### src/rtl/vga_pkg.sv
// Shared types and constants for the VGA framebuffer write path.
package vga_pkg;

    typedef enum logic {ARB, OWN} vga_arb_state_e;

    localparam int VGA_ARB_DROP_CNT_W = 16;

endpackage

### src/rtl/vga_rr_pick.sv
// Combinational rotating-priority encoder: the first valid requester
// found when scanning upward from last+1 (mod N_REQ).
module vga_rr_pick #(
    parameter int N_REQ = 3,
    parameter int IDX_W = $clog2(N_REQ)
) (
    input  logic [N_REQ-1:0] valid,
    input  logic [IDX_W-1:0] last,
    output logic [N_REQ-1:0] onehot,
    output logic [IDX_W-1:0] idx,
    output logic             any
);

    int k;

    // NOTE: every output gets a default before the scan so no path leaves a value unassigned and no latch is inferred.
    always_comb begin
        onehot = '0;
        idx    = '0;
        any    = 1'b0;
        k      = 0;
        for (int i = 0; i < N_REQ; i++) begin
            k = (int'(last) + 1 + i) % N_REQ;
            if (!any && valid[k]) begin
                onehot[k] = 1'b1;
                idx       = IDX_W'(k);
                any       = 1'b1;
            end
        end
    end

endmodule

### src/rtl/vga_fb_wr_arbiter.sv
// Round-robin arbiter sharing the vga_top framebuffer write port between
// pixel producers, with burst limiting, resolution clipping and a held output register.
module vga_fb_wr_arbiter
    import vga_pkg::*;
#(
    parameter int N_REQ     = 3,
    parameter int X_W       = 11,
    parameter int Y_W       = 11,
    parameter int COLOR_W   = 2,
    parameter int MAX_BURST = 16
) (
    input  logic                          clk_i,
    input  logic                          arstn_i,
    input  logic [X_W-1:0]                res_x_i,
    input  logic [Y_W-1:0]                res_y_i,
    input  logic [N_REQ-1:0]              req_valid_i,
    output logic [N_REQ-1:0]              req_ready_o,
    input  logic [N_REQ*X_W-1:0]          req_x_i,
    input  logic [N_REQ*Y_W-1:0]          req_y_i,
    input  logic [N_REQ*COLOR_W-1:0]      req_color_i,
    output logic                          we_o,
    output logic [X_W-1:0]                addr_x_o,
    output logic [Y_W-1:0]                addr_y_o,
    output logic [COLOR_W-1:0]            color_o,
    input  logic                          wr_gnt_i,
    output logic [N_REQ-1:0]              grant_o,
    output logic [VGA_ARB_DROP_CNT_W-1:0] drop_cnt_o
);

    localparam int IDX_W   = $clog2(N_REQ);
    localparam int BURST_W = (MAX_BURST > 1) ? $clog2(MAX_BURST) : 1;
    localparam logic [IDX_W-1:0]   LAST_RST   = IDX_W'(N_REQ - 1);
    localparam logic [BURST_W-1:0] BURST_LAST = BURST_W'(MAX_BURST - 1);

    vga_arb_state_e       state_q, state_d;
    logic [N_REQ-1:0]     grant_q, grant_d;
    logic [IDX_W-1:0]     owner_q, owner_d;
    logic [IDX_W-1:0]     last_q, last_d;
    logic [BURST_W-1:0]   burst_q, burst_d;

    logic [N_REQ-1:0]     pick_onehot;
    logic [IDX_W-1:0]     pick_idx;
    logic                 pick_any;

    logic [X_W-1:0]       sel_x;
    logic [Y_W-1:0]       sel_y;
    logic [COLOR_W-1:0]   sel_color;
    logic                 owner_valid;
    logic                 drain, can_load, accept, in_range;

    logic                 we_q;
    logic [X_W-1:0]       x_q;
    logic [Y_W-1:0]       y_q;
    logic [COLOR_W-1:0]   color_q;
    logic [VGA_ARB_DROP_CNT_W-1:0] drop_q;

    vga_rr_pick #(
        .N_REQ (N_REQ),
        .IDX_W (IDX_W)
    ) u_pick (
        .valid  (req_valid_i),
        .last   (last_q),
        .onehot (pick_onehot),
        .idx    (pick_idx),
        .any    (pick_any)
    );

    always_comb begin
        sel_x       = '0;
        sel_y       = '0;
        sel_color   = '0;
        owner_valid = 1'b0;
        for (int k = 0; k < N_REQ; k++) begin
            if (owner_q == IDX_W'(k)) begin
                sel_x       = req_x_i[k*X_W +: X_W];
                sel_y       = req_y_i[k*Y_W +: Y_W];
                sel_color   = req_color_i[k*COLOR_W +: COLOR_W];
                owner_valid = req_valid_i[k];
            end
        end
    end

    // The output slot can take new data when empty or when it drains this cycle.
    assign drain       = we_q && wr_gnt_i;
    assign can_load    = !we_q || drain;
    assign accept      = (state_q == OWN) && owner_valid && can_load;
    assign in_range    = (sel_x < res_x_i) && (sel_y < res_y_i);
    assign req_ready_o = ((state_q == OWN) && can_load) ? grant_q : '0;

    always_comb begin
        state_d = state_q;
        grant_d = grant_q;
        owner_d = owner_q;
        last_d  = last_q;
        burst_d = burst_q;
        case (state_q)
            ARB: begin
                if (pick_any) begin
                    state_d = OWN;
                    grant_d = pick_onehot;
                    owner_d = pick_idx;
                    burst_d = '0;
                end
            end
            OWN: begin
                if (!owner_valid || (accept && burst_q == BURST_LAST)) begin
                    state_d = ARB;
                    grant_d = '0;
                    last_d  = owner_q;
                end else if (accept) begin
                    burst_d = burst_q + BURST_W'(1);
                end
            end
        endcase
    end

    // NOTE: sequential state uses non-blocking assignments so every register samples pre-edge values.
    always_ff @(posedge clk_i or negedge arstn_i) begin
        if (!arstn_i) begin
            state_q <= ARB;
            grant_q <= '0;
            owner_q <= '0;
            last_q  <= LAST_RST;
            burst_q <= '0;
        end else begin
            state_q <= state_d;
            grant_q <= grant_d;
            owner_q <= owner_d;
            last_q  <= last_d;
            burst_q <= burst_d;
        end
    end

    always_ff @(posedge clk_i or negedge arstn_i) begin
        if (!arstn_i) begin
            we_q    <= 1'b0;
            x_q     <= '0;
            y_q     <= '0;
            color_q <= '0;
        end else if (accept && in_range) begin
            we_q    <= 1'b1;
            x_q     <= sel_x;
            y_q     <= sel_y;
            color_q <= sel_color;
        end else if (drain) begin
            we_q    <= 1'b0;
        end
    end

    always_ff @(posedge clk_i or negedge arstn_i) begin
        if (!arstn_i) begin
            drop_q <= '0;
        end else if (accept && !in_range && drop_q != '1) begin
            drop_q <= drop_q + VGA_ARB_DROP_CNT_W'(1);
        end
    end

    assign we_o       = we_q;
    assign addr_x_o   = x_q;
    assign addr_y_o   = y_q;
    assign color_o    = color_q;
    assign grant_o    = grant_q;
    assign drop_cnt_o = drop_q;

endmodule

### config.mk
export PLATFORM = asap7
export DESIGN_NAME = vga_fb_wr_arbiter
export DESIGN_NICKNAME = d
export VERILOG_FILES = /design/src/rtl/vga_pkg.sv /design/src/rtl/vga_rr_pick.sv /design/src/rtl/vga_fb_wr_arbiter.sv
export SDC_FILE = /design/constraint.sdc
export NUM_CORES = 1
export LEC_CHECK = 0
export BUFFER_PORTS_ARGS = -buffer_cell BUFx4_ASAP7_75t_R
export CAP_MARGIN = 10
export CORE_MARGIN = 1
export CORE_UTILIZATION = 52
export CORNER = WC
export CTS_CLUSTER_DIAMETER = 20
export DETAILED_ROUTE_END_ITERATION = 8
export GPL_TIMING_DRIVEN = 0
export PLACE_DENSITY_LB_ADDON = 0.05
export SYNTH_ARGS = -nofsm -noshare
export SYNTH_HDL_FRONTEND = slang
export SYNTH_HIERARCHICAL = 1
export SYNTH_MINIMUM_KEEP_SIZE = 0
export SYNTH_SLANG_ARGS = --single-unit
### constraint.sdc
# times in ps, capacitances in fF
create_clock -name clk_i -period 810 [get_ports clk_i]
set_input_delay 0 -clock clk_i [delete_from_list [all_inputs] [get_ports clk_i]]
set_output_delay 0 -clock clk_i [all_outputs]
set_load 1 [all_outputs]
; Yosys cells after proc, flatten, opt, wreduce, memory -nomap -nowiden
; Cells that the tools add are included.
[word_totals]
ff_bits = 53
[classes]
addsub = 5
div = 3
n_lt_le_gt_ge = 8
n_eq_ne = 8
mux = 49
n_bitwise = 3
reduce_logical = 27
[op_table]
columns = op, n
row1 = greater-or-equal comparator 32 x 1 -> 1 bit (second input constant), 3
row2 = less-than comparator 32 x 4 -> 1 bit (second input constant), 3
row3 = remainder unit 32 x 3 -> 32 bit (second input constant), 3
row4 = 2-to-1 mux 11 bit, 6
row5 = adder 32 x 2 -> 32 bit (second input constant), 1
row6 = adder 32 x 3 -> 32 bit (second input constant), 1
row7 = less-than comparator 11 bit, 2
row8 = 2-to-1 mux 1 bit, 19
row9 = 2-to-1 mux 3 bit, 6
row10 = adder 16 x 1 -> 16 bit (second input constant), 1
row11 = inequality test 16 bit (second input constant), 1
row12 = logical AND 1 bit, 14
row13 = 2-to-1 mux 2 bit, 6
row14 = 2-to-1 mux 4 bit, 3
row15 = one-hot mux 4 bit (2 select lines), 1
row16 = binary-select mux 1 bit (select 2 bit), 3
row17 = demux 1 bit (select 2 bit), 3
row18 = bitwise OR 3 bit, 2
row19 = one-hot mux 3 bit (2 select lines), 1
row20 = AND reduction 2 bit, 3
row21 = logical NOT 1 bit, 5
row22 = adder 4 x 1 -> 4 bit (second input constant), 1
row23 = equality test 4 bit (second input constant), 1
row24 = inequality test 2 x 1 -> 1 bit (second input constant), 2
row25 = 10 further kinds, 12

; Depth between registers and ports, before layout
; Gate-level depths: netlist of the first run.
[logic_depth]
ltp_word = 14
ltp_mapped = 13
depth_no_buf = 9

; Cells and area by module
; Netlist of the first run, hierarchy kept.
[by_module_without_submodules]
columns = mod, n_inst, cells_per_inst, area_per_inst_um2
row1 = vga_fb_wr_arbiter, 1, 407, 53.494
row2 = vga_rr_pick, 1, 16, 1.487

; Worst setup path after synthesis of the first run
; OpenSTA, ideal clock, no wires.
[synth_timing]
path_type = register -> register
startpoint = register drop_q[0], in the netlist drop_cnt_o[0]
endpoint = register drop_q[2], in the netlist drop_cnt_o[2]
setup_time_ps = 37.5
t_arrival_ps = 615.9
required_ps = 772.5
path_slack_ps = 156.5
stages_incl_launch_ff = 11
synth_period_minus_slack_ps = 653.5
path_cell_list = DFFASRHQNx1 OR5x1 OR3x1 OR4x1 OR3x1 OR2x2 OR4x1 NAND2x2 BUFx3 OR4x1 XNOR2x1
[synth_via]
elab_chain_len = 2
[synth_rtl]
columns = item, line
row1 = start: declaration, vga_fb_wr_arbiter.sv:55  ; logic [VGA_ARB_DROP_CNT_W-1:0] drop_q;
row2 = start signal: assignment, vga_fb_wr_arbiter.sv:154  ; drop_q <= drop_q + VGA_ARB_DROP_CNT_W'(1);
row3 = branches (longest 2 deep; another with adder 16 x 1 -> 16 bit), --
; Parallel ways; which one is timed is not known.
; A chain may end at the register's enable or synchronous reset.

; Worst setup path after layout of the first run
[layout_timing]
startpoint = register owner_q[0]
endpoint = register x_q[8], in the netlist addr_x_o[8]
[layout_via]
elab_chain_len = 7
[layout_rtl]
columns = item, line
row1 = start: declaration, vga_fb_wr_arbiter.sv:37  ; logic [IDX_W-1:0] owner_q, owner_d;
row2 = start signal: assignment, vga_fb_wr_arbiter.sv:128  ; owner_q <= owner_d;
row3 = logical NOT 2 bit, vga_fb_wr_arbiter.sv:74  ; if (owner_q == IDX_W'(k)) begin
row4 = 2-to-1 mux 11 bit or 2-to-1 mux 1 bit (tied branches) (3 in a row), vga_fb_wr_arbiter.sv:74
row5 = less-than comparator 11 bit or logical AND 1 bit (tied branches), "vga_fb_wr_arbiter.sv:87, vga_fb_wr_arbiter.sv:86"
row6 = logical AND 1 bit (on tied branches), "vga_fb_wr_arbiter.sv:87, vga_fb_wr_arbiter.sv:86"
row7 = logical AND 1 bit, vga_fb_wr_arbiter.sv:140  ; end else if (accept && in_range) begin
row8 = end signal: assignment, vga_fb_wr_arbiter.sv:142  ; x_q <= sel_x;
row9 = end: declaration, vga_fb_wr_arbiter.sv:52  ; logic [X_W-1:0] x_q;
; Several ways; a longest one is shown, not always the timed one.

==> results of run 1 <==
[worst max-delay path, cell delays in order (launching register included)]
cell,delay (ps)
DFFASRHQNx1,109
BUFx4f,44
INVx3,29
AND2x4,43
BUFx3,48
AOI22x1,37
NAND2x1,28
AND5x1,63
AO221x1,42
AOI211x1,64
NAND2x1,72
BUFx2,66
OA21x2,42
[cells by family (layout without fill, tap and decap cells)]
kind of cell               Yosys count  in the layout  share of synthesized area
adders and majority gates            4              4                   0.009547
and+or+nand+nor                    101            101                     0.1673
buffers and inverters              100            287                     0.1037
other                                1             53                  0.0007955
AOI/OAI and AO/OA                  136            136                     0.2676
xor gates and xnor gates            28             28                    0.08565
DFF                                 53             53                     0.3654
[cell type report]
class,instances,area [sq um],share of cell area
Buffer,27,2.449,0.03154
Tap cell,74,2.158,0.02778
Clock buffer,7,0.7436,0.009574
Clock inverter,1,0.1021,0.001314
Timing Repair Buffer,179,17.41,0.2241
Multi-Input combinational cell,269,29.15,0.3753
Tie cell,53,2.318,0.02985
Sequential cell,53,20.09,0.2587
Inverter,73,3.251,0.04186
[per-stage QoR]
step	setup slack, ps	hold slack (ps)	util	area [sq um]	total power, mW
after floorplan	156.5	-42.84	-	57.26	0.3278
after global placement	117.7	47.00	0.7289	74.31	0.3976
after detailed placement	115.3	48.16	0.7289	74.31	0.4021
after CTS	92.85	0.7207	0.7582	77.30	0.4364
after global routing	64.10	3.969	0.7618	77.67	0.4546
final	87.83	6.616	0.7618	77.67	0.4364
[power breakdown]
part	switching [mW]	internal (mW)	leakage [nW]
sequential	0.0146	0.0891	123
combinational	0.138	0.161	726
clock	0.0195	0.0131	14.0
[final timing paths]
check	cells after the start	slack, ps	start	endpoint
worst max-delay path	12	88	owner_q[0]	addr_x_o[8]
worst min-delay path	4	7	req_color_i[5]	color_o[1]
max in group asynchronous	6	720	arstn_i	last_q[1]
min in group asynchronous	6	22	arstn_i	grant_o[0]
worst max register to register	12	88	owner_q[0]	addr_x_o[8]
worst min register to register	1	83	addr_y_o[8]	addr_y_o[8]
[routing by layer]
layer	GRT usage	vias to the layer above
M7	0	-
M6	0	0
M5	0.04013	2
M4	0.06009	82
M3	0.1968	383
M2	0.2348	2407
M1	-	1822
[placed cells by master, fill, tap and decap left out, types with 8 or more instances in the layout]
cell type	count
TIEHIx1	53
NOR2x1	14
OA21x2	21
XNOR2x1	14
AND3x1	17
AO22x1	12
XNOR2x2	13
AOI22x1	8
INVx1	70
AOI21x1	9
OR4x1	8
OR3x1	13
BUFx2	53
AO21x1	63
AND2x2	31
DFFASRHQNx1	53
BUFx4	146
[state kept, by name, summed over array words and instances, names as in the netlist]
signal,flops
drop_cnt_o,16
addr_x_o,11
addr_y_o,11
burst_q,4
grant_o,3
color_o,2
last_q,2
owner_q,2
state_q,1
we_o,1
[cell usage after synthesis (2+ instances only)]
cell type    instances  area share
INVx1               70       0.056
INVx2                2      0.0021
OR4x1                8       0.015
OR5x1                2      0.0042
XNOR2x2             13       0.038
OA211x2              5       0.011
AND4x1               3      0.0056
BUFx3                5      0.0080
AO221x1              3      0.0080
AO22x1              12       0.029
MAJx2                4      0.0095
AND3x1              17       0.027
OAI22x1              3      0.0080
OR3x1               13       0.021
AOI21x1              9       0.019
AO21x1              63        0.10
OR2x2                5      0.0080
NOR2x1              14       0.022
BUFx6f               5       0.013
AOI22x1              8       0.021
XNOR2x1             14       0.045
AO32x1               5       0.011
DFFASRHQNx1         53        0.37
BUFx2               16       0.021
AND2x2              31       0.049
OAI21x1              2      0.0042
NAND2x1              5      0.0080
OA21x2              21       0.039
==> metrics, run 1 <==
M2 wire length approximately 450 microns; Leakage 863.0 nW; Crit Path Class flip-flop to flip-flop; worst-skew pair later-pin latency roughly 90 ps; status finished clean; Worst EP arrival approximately 800 ps; Final Max Slew Viols 0; CTS sink cnt 53; fin crit period 722.2 ps; Synth Area per Inst roughly 0.13 sq um; M3 routed WL about 590 microns; RSZ-0062 raised after global routing no; Remaining Overflow, GRT 0; Hold Path Class input pin to flip-flop; fin cells approximately 740; DRC viols 0; period utilisation layout 0.8916; Detailed Routing Iterations Pass 1 4; GPL Wtd Cong approximately 0.57; # Max-Cap Violations 0; CP Launch Type flip-flop; CTS Buffer Depth 2; Power Density about 5600 mW/mm^2; Clock transition at path regs roughly 79 ps; Worst EP required between 800 and 900 ps; Net count, final about 760; die width 12.28 microns; TritonCTS buffer count 5; register area share after synthesis 0.3654; vias in the first global route 4,627; first-pass GRT wire length 2.107 mm; Final Setup Violations 0; setup TNS 0 ps; fmax 1385 MHz; dpl cells between 600 and 700; share of flip-flops with an asynchronous set or reset 1.000; Main synth FF type DFFASRHQNx1; initial core utilization 0.5393; Slew headroom 0.6175; Yosys reg bits between 50 and 60; drt wl/cell 1.784 microns; final WL 1.313 mm; CTS Hold Buffers Added 28; Mapped Cells 423; peak fanout along the critical path 10; CTS tree built; Worst Skew between 10 and 15 ps; die area 150.8 sq um; Root Buffer BUFx2; final hold violation count 0; largest net degree at the start of global routing 54; via density per instance ~6.4; Antenna Nets Post-Route 0; drt first-iter violations between 100 and 150; Top-Level Pins ~150; port buffer count 146; Synthesis Warnings 33; diode count 0; Max rail drop VDD ~2700 uV; hpwl dp 1.091 mm; H-tree Lvls 2; Netlist cell types 40; vias ~4,700; post-CTS setup repair buffer count 0; M4 Wirelength around 200 microns; die height 12.28 microns; crit end category flip-flop; Slew @ Worst Pin between 100 and 150 ps; Synth-to-Final Area Change 41.26%; Cell Area, Synth 54.98 sq um; Total Routing Usage GR 0.1071; fillers between 500 and 600; core area a little over 100 sq um; share of cells above drive strength 1 0.4547; row count 37
Power figures use the tool's default switching activity.
==> inputs of run 2 (changes only) <==
Settings changed: CORE_UTILIZATION 52 to 53, CTS_BUF_LIST set to BUFx8_ASAP7_75t_R.
==> run 2 against run 1 <==
Net effect:
- largest power group unchanged
- global-route usage down 0.36 points
- via count down 3.2%
- critical path depth unchanged
- first-iteration DRC count up 12%
- sequential power about the same
- the flow now finishes with violations (hold timing)
==> metrics, run 2 (same netlist as run 1, synthesis figures left out) <==
final hold violation count 1 (+1); vias in the first global route 4,493 (-2.9%); max FFs per register 16 (unchanged); core area 101.4 sq um (-0.53%); DRC viols 0 (unchanged); die width 12.19 microns (-0.79%); drt first-iter violations 123 (+12%); Synth-to-Final Area Change 39.09%; CTS Hold Buffers Added 8 (-71%); CP Launch Type flip-flop; CTS Buffer Depth 2 (unchanged); Final Max Slew Viols 0 (unchanged); period utilisation layout 0.8766 (-0.01494); Antenna Nets Post-Route 0 (unchanged); Leakage 846.6 nW (-1.9%); worst-skew pair later-pin latency 74 ps (-18 ps); Power Density 5760 mW/mm^2 (+2.5%); crit-path cells BUFx4f > INVx3 > AND2x4 > BUFx3 > AOI22x1 > NAND2x1 > AND5x1 > AO221x1 > AOI211x1 > NAND2x1 > BUFx2 > OA21x2; final WL 1.250 mm (-4.8%); Final Setup Violations 0 (unchanged); die area 148.5 sq um (-1.6%); H-tree Lvls 2 (unchanged); Design Power 0.4405 mW (+0.95%); initial core utilization 0.5421 (+0.002871); internal power 0.2672 mW (+1.5%); CTS sink cnt 53 (unchanged); row count 37 (unchanged); largest net degree at the start of global routing 53 (-1.9%); Worst EP required 853 ps (-20 ps); cell mode on critical path NAND2x1; die height 12.19 microns (-0.79%); Slew headroom 0.6231 (+0.005682); slowest stage cell, crit path DFFASRHQNx1; Root Buffer BUFx8; post-CTS setup repair buffer count 0 (unchanged); pre-CTS setup slack 109.4 ps (-5.889 ps); status complete, but fails checks; WHS Path Cells 4 (unchanged); fillers 577 (+8.9%); most common cell after layout, fill and taps aside BUFx4; delay-heaviest family, CP simple AND/OR/NAND/NOR gates; Total Routing Usage GR 0.1035 (-0.003621); Worst EP arrival 753 ps (-32 ps); Final WS setup 99.93 ps (+12.10 ps); Net count, final 737 (-3.2%); clock share of power 0.092 (+0.017); fmax 1408 MHz (+1.7%); Net Sw Frac 0.3914 (-0.003210); hpwl dp 1.070 mm (-2.0%); TritonCTS buffer count 5 (unchanged); Flop pwr share 0.237 (about the same); via density per instance 6.385 (about the same); Crit Path Class flip-flop to flip-flop; switching pwr 0.1724 mW (+0.12%); failing checks hold timing; Slew @ Worst Pin 120.6 ps (-1.818 ps); vias 4,546 (-3.2%); peak fanout along the critical path 10 (unchanged); Clock transition at path regs 34 ps (-45 ps); highest-count cells in the layout ignoring fill and taps BUFx4, INVx1, AO21x1; fin crit period 710.1 ps (-12.10 ps); # Max-Cap Violations 0 (unchanged); CTS tree built; first-pass GRT wire length 2.011 mm (-4.6%); crit end category flip-flop; Remaining Overflow, GRT 0 (unchanged); Stages on worst setup path 12 (unchanged); RSZ-0062 raised after global routing no; Fin Hold WS -0.9024 ps (-7.518 ps); port buffer count 146 (unchanged); setup TNS 0 ps (unchanged); crit-path max cell delay 97 ps (-12 ps); CP bufs+invs 4 (unchanged); Worst Skew 6.548 ps (-6.972 ps); share of cells above drive strength 1 0.4342 (-0.02051); Detailed Routing Iterations Pass 1 4 (unchanged); Top-Level Pins 147 (unchanged); Hold Path Class input pin to flip-flop; drt wl/cell 1.756 microns (-1.6%); Max rail drop VDD 2587 uV (-5.9%); Logic pwr share 0.671 (-0.016); r2r worst-path depth 12 (unchanged); diode count 0 (unchanged); GPL Wtd Cong 0.5702 (about the same)
run 2: power groups by stage:
| stage | combinational, mW | clock, mW | sequential, mW |
|---|---|---|---|
| global placement | 0.292 | 0 | 0.106 |
| finish | 0.295 | 0.0407 | 0.104 |
| floorplan | 0.224 | 0 | 0.103 |
| global route | 0.311 | 0.0426 | 0.106 |
| CTS | 0.297 | 0.0406 | 0.105 |
| detailed placement | 0.295 | 0 | 0.106 |
run 2: layer usage:
layer	vias up	routed length, microns	GRT usage
M7	-	0	0
M6	0	0	0
M5	0	91	0.04947
M4	87	190	0.06095
M3	330	547	0.1865
M2	2357	420	0.2193
M1	1772	-	-
run 2: final timing paths:
path	slack [ps]	endpoint	start
max in group asynchronous	729	drop_cnt_o[3]	arstn_i
max	100	addr_x_o[8]	owner_q[0]
max reg2reg	100	addr_x_o[8]	owner_q[0]
min in group asynchronous	3	last_q[1]	arstn_i
min	-0.9	addr_y_o[0]	req_y_i[11]
min reg2reg	86	addr_x_o[0]	addr_x_o[0]
run 2: cell type report:
class	count	area, sq um	area share
Tap cell	74	2.158	0.02822
Clock inverter	3	0.5249	0.006864
Multi-Input combinational cell	269	29.15	0.3811
Inverter	73	3.251	0.04252
Sequential cell	53	20.09	0.2627
Buffer	27	2.449	0.03203
Timing Repair Buffer	155	15.66	0.2048
Tie cell	53	2.318	0.03031
Clock buffer	5	0.8748	0.01144
run 2: per-stage QoR:
step,instance area [sq um],cells,util
2_1_floorplan,57.26,475,-
3_3_place_gp,74.31,695,0.7327
3_5_place_dp,74.31,695,0.7327
4_1_cts,76.40,711,0.7533
5_1_grt,76.47,712,0.7540
6_report,76.47,712,0.7540
run 2: worst min-delay path, delay by kind of cell:
| kind | cells | cell delay, ps |
|---|---|---|
| AO/OA/AOI/OAI | 2 | 29 |
| AND/OR/NAND/NOR | 1 | 37 |
| buffers and inverters | 1 | 34 |
==> inputs of run 3 (changes only) <==
Settings changed: CORE_UTILIZATION 53 to 54, SYNTH_HIERARCHICAL 1 to unset, SYNTH_MINIMUM_KEEP_SIZE 0 to unset.
==> run 3 against run 2 <==
Net effect:
- the run now ends clean
- first-iteration DRC count shrank 36%
- worst setup slack gained 64 ps
- flip-flop and latch count is the same
- die area grew 0.64%
- hold slack gained 1.9 ps
- via count grew 1.3%
- non-clock buffer count shrank 6
- global-route usage grew 0.58 points
- synthesized cell count is the same
- sequential power grew 23%
- routed wire length grew 6.2%
- critical path type unchanged
- largest cell class unchanged
==> metrics, run 3 <==
Yosys reg bits 53 (unchanged); hpwl dp 1.134 mm (+6.0%); M2 Usage GRT 0.2270 (+0.007687); final hold violation count 0 (-1); Post-synth top cells INVx1, DFFASRHQNx1, AND3x1, AO21x1, AND2x2; most common cell after layout, fill and taps aside BUFx4; Top-Level Pins 147 (unchanged); period utilisation layout 0.7975 (-0.07910); Netlist cell types 44 (+10%); largest net degree at the start of global routing 53 (unchanged); Total Routing Usage GR 0.1094 (+0.005836); Slew @ Worst Pin 135.9 ps (+15.31 ps); share of flip-flops with an asynchronous set or reset 1.000 (unchanged); setup TNS 0 ps (unchanged); Final Max Slew Viols 0 (unchanged); die width 12.22 microns (+0.32%); Worst EP required 850 ps (-3 ps); via density per instance 6.474 (+1.4%); M2 wire length 438 microns (+4.3%); Max rail drop VDD 2707 uV (+4.7%); Synthesis Warnings 1 (-97%); Synth-to-Final Area Change 37.65%; final WL 1.327 mm (+6.2%); top-count cell post-synth INVx1; R2R Path Start owner_q[0]; RSZ-0062 raised after global routing no; worst-skew pair later-pin latency 72 ps (about the same); Hold Path Class input pin to flip-flop; Yosys top cell area share 0.3559 (-0.009532); die area 149.4 sq um (+0.64%); initial core utilization 0.5566 (+0.01452); share of cells above drive strength 1 0.4254 (-0.008738); Worst Skew 5.325 ps (-1.223 ps); # Max-Cap Violations 0 (unchanged); CP Launch Type flip-flop; max FFs per register 16 (unchanged); Net Sw Frac 0.4003 (+0.008923); Worst EP arrival 686 ps (-67 ps); Clock transition at path regs 32 ps (-3 ps); DRC viols 0 (unchanged); Net count, final 736 (-0.14%); Root Buffer BUFx8; WHS Path Cells 4 (unchanged); area leader, netlist DFFASRHQNx1; Power Density 5992 mW/mm^2 (+4.0%); final instance area 77.71 sq um (+1.6%); drt first-iter violations 79 (-36%); M3 usage 0.2125 (+0.02604); Slew headroom 0.5753 (-0.04785); M4 usage in global routing 0.06014 (-0.0008019); CTS tree built; Multi-input gate area 30.95 sq um (+6.2%); Synth Area per Inst 0.1335 sq um (+2.7%); Hold Path End grant_o[1]; CTS Buffer Depth 2 (unchanged); crit end category flip-flop; M3 routed WL 614 microns (+12%); drt wl/cell 1.866 microns (+6.3%); Flop pwr share 0.275 (+0.038); die height 12.22 microns (+0.32%); port buffer count 146 (unchanged); Antenna Nets Post-Route 0 (unchanged); reg2reg setup slack 164 ps (+64 ps); r2r endpoint drop_cnt_o[5]; gr busiest metal M2; vias in the first global route 4,540 (+1.0%); first-pass GRT wire length 2.131 mm (+6.0%); flip-flop and latch area 20.09 sq um (unchanged); fin crit period 646.0 ps (-64.07 ps); highest-count cells in the layout ignoring fill and taps BUFx4, INVx1, DFFASRHQNx1, TIEHIx1; M4 Wirelength 192 microns (+1.1%); fmax 1548 MHz (+9.9%); CTS sink cnt 53 (unchanged); Crit Path Class flip-flop to flip-flop; register area share after synthesis 0.3559 (-0.009532); GPL Wtd Cong 0.5568 (-2.4%); top post-synthesis cells by area DFFASRHQNx1, AND3x1, AO21x1; Leakage 835.5 nW (-1.3%); area post-placement 75.79 sq um (+2.0%); Cell Area, Synth 56.45 sq um (+2.7%); r2r worst-path depth 11 (-1); status finished clean; Detailed Routing Iterations Pass 1 3 (-1); TritonCTS buffer count 5 (unchanged); Main synth FF type DFFASRHQNx1; fillers 530 (-8.1%); Mapped Cells 423 (unchanged); H-tree Lvls 2 (unchanged); switching pwr 0.1864 mW (+8.1%); min-delay src req_valid_i[1]; row count 37 (unchanged); peak fanout along the critical path 10 (unchanged); Logic pwr share 0.636 (-0.035); internal power 0.2784 mW (+4.2%); vias 4,603 (+1.3%); clock share of power 0.089 (-0.003); diode count 0 (unchanged); Final Setup Violations 0 (unchanged); Remaining Overflow, GRT 0 (unchanged); core area 101.4 sq um (unchanged)
==> run 3: power by group through the flow <==
stage / logic, mW / registers (mW) / clock network (mW)
global placement: 0.291 / 0.129 / 0
CTS: 0.297 / 0.128 / 0.0414
finish: 0.296 / 0.128 / 0.0413
detailed placement: 0.295 / 0.130 / 0
global route: 0.310 / 0.130 / 0.0434
floorplan: 0.216 / 0.126 / 0
==> run 3: critical path, stage by stage (launching register included) <==
cell and delay (ps):
DFFASRHQNx1 116, BUFx2 60, AND2x2 40, AO21x1 35, AOI21x1 39, XNOR2x1 31
OR4x1 65, NAND3x1 42, AO211x2 62, BUFx6f 39, AND3x1 44, XNOR2x1 35
==> run 3: logic make-up (layout without fill, tap and decap cells) <==
group,after synthesis,after routing,synth area share
AOI/OAI and AO/OA,133,133,0.2717
and+or+nand+nor,122,122,0.2040
xor gates and xnor gates,22,22,0.06560
DFF,53,53,0.3559
buffers and inverters,89,251,0.09504
adders and majority gates,3,3,0.006973
other,1,53,0.0007748
==> run 3: area by class of cell <==
cell class	instances	share of cell area
sequential	53	0.2585
clock buffer	5	0.01126
tap	74	0.02777
tie	53	0.02983
multi-input combinational	280	0.3983
inverter	67	0.03809
clock inverter	3	0.004690
buffer	22	0.03096
timing repair buffer	154	0.2006
==> run 3: what timing repair did <==
item,CTS,global route
setup buffers,0,0
hold endpoints to repair,55,0
setup endpoints to repair,0,0
hold buffers,8,0
==> run 3: through the flow <==
stage / total power, mW / hold WS [ps] / setup slack (ps) / utilization / instances
2_1_floorplan: 0.3422 / -42.84 / 213.8 / - / 475
3_3_place_gp: 0.4201 / 47.46 / 173.7 / 0.7473 / 695
3_5_place_dp: 0.4254 / 47.61 / 169.0 / 0.7473 / 695
4_1_cts: 0.4666 / 1.085 / 164.6 / 0.7662 / 711
5_1_grt: 0.4840 / 2.722 / 147.1 / 0.7662 / 711
6_report: 0.4657 / 0.9698 / 164.0 / 0.7662 / 711
==> run 3: worst max path at each step <==
stage	startpoint	to	slack [ps]
2_1_floorplan	owner_q[0]	drop_cnt_o[1]	214
3_3_place_gp	owner_q[0]	drop_cnt_o[9]	174
3_5_place_dp	owner_q[0]	drop_cnt_o[5]	169
4_1_cts	owner_q[0]	drop_cnt_o[5]	165
5_1_grt	owner_q[0]	drop_cnt_o[5]	147
6_report	owner_q[0]	drop_cnt_o[5]	164
==> run 3: per-layer routing <==
| layer | vias up | share of wire |
|---|---|---|
| M6 | 0 | 0 |
| M3 | 349 | 0.46 |
| M1 | 1792 | - |
| M7 | - | 0 |
| M4 | 78 | 0.14 |
| M5 | 0 | 0.061 |
| M2 | 2384 | 0.33 |
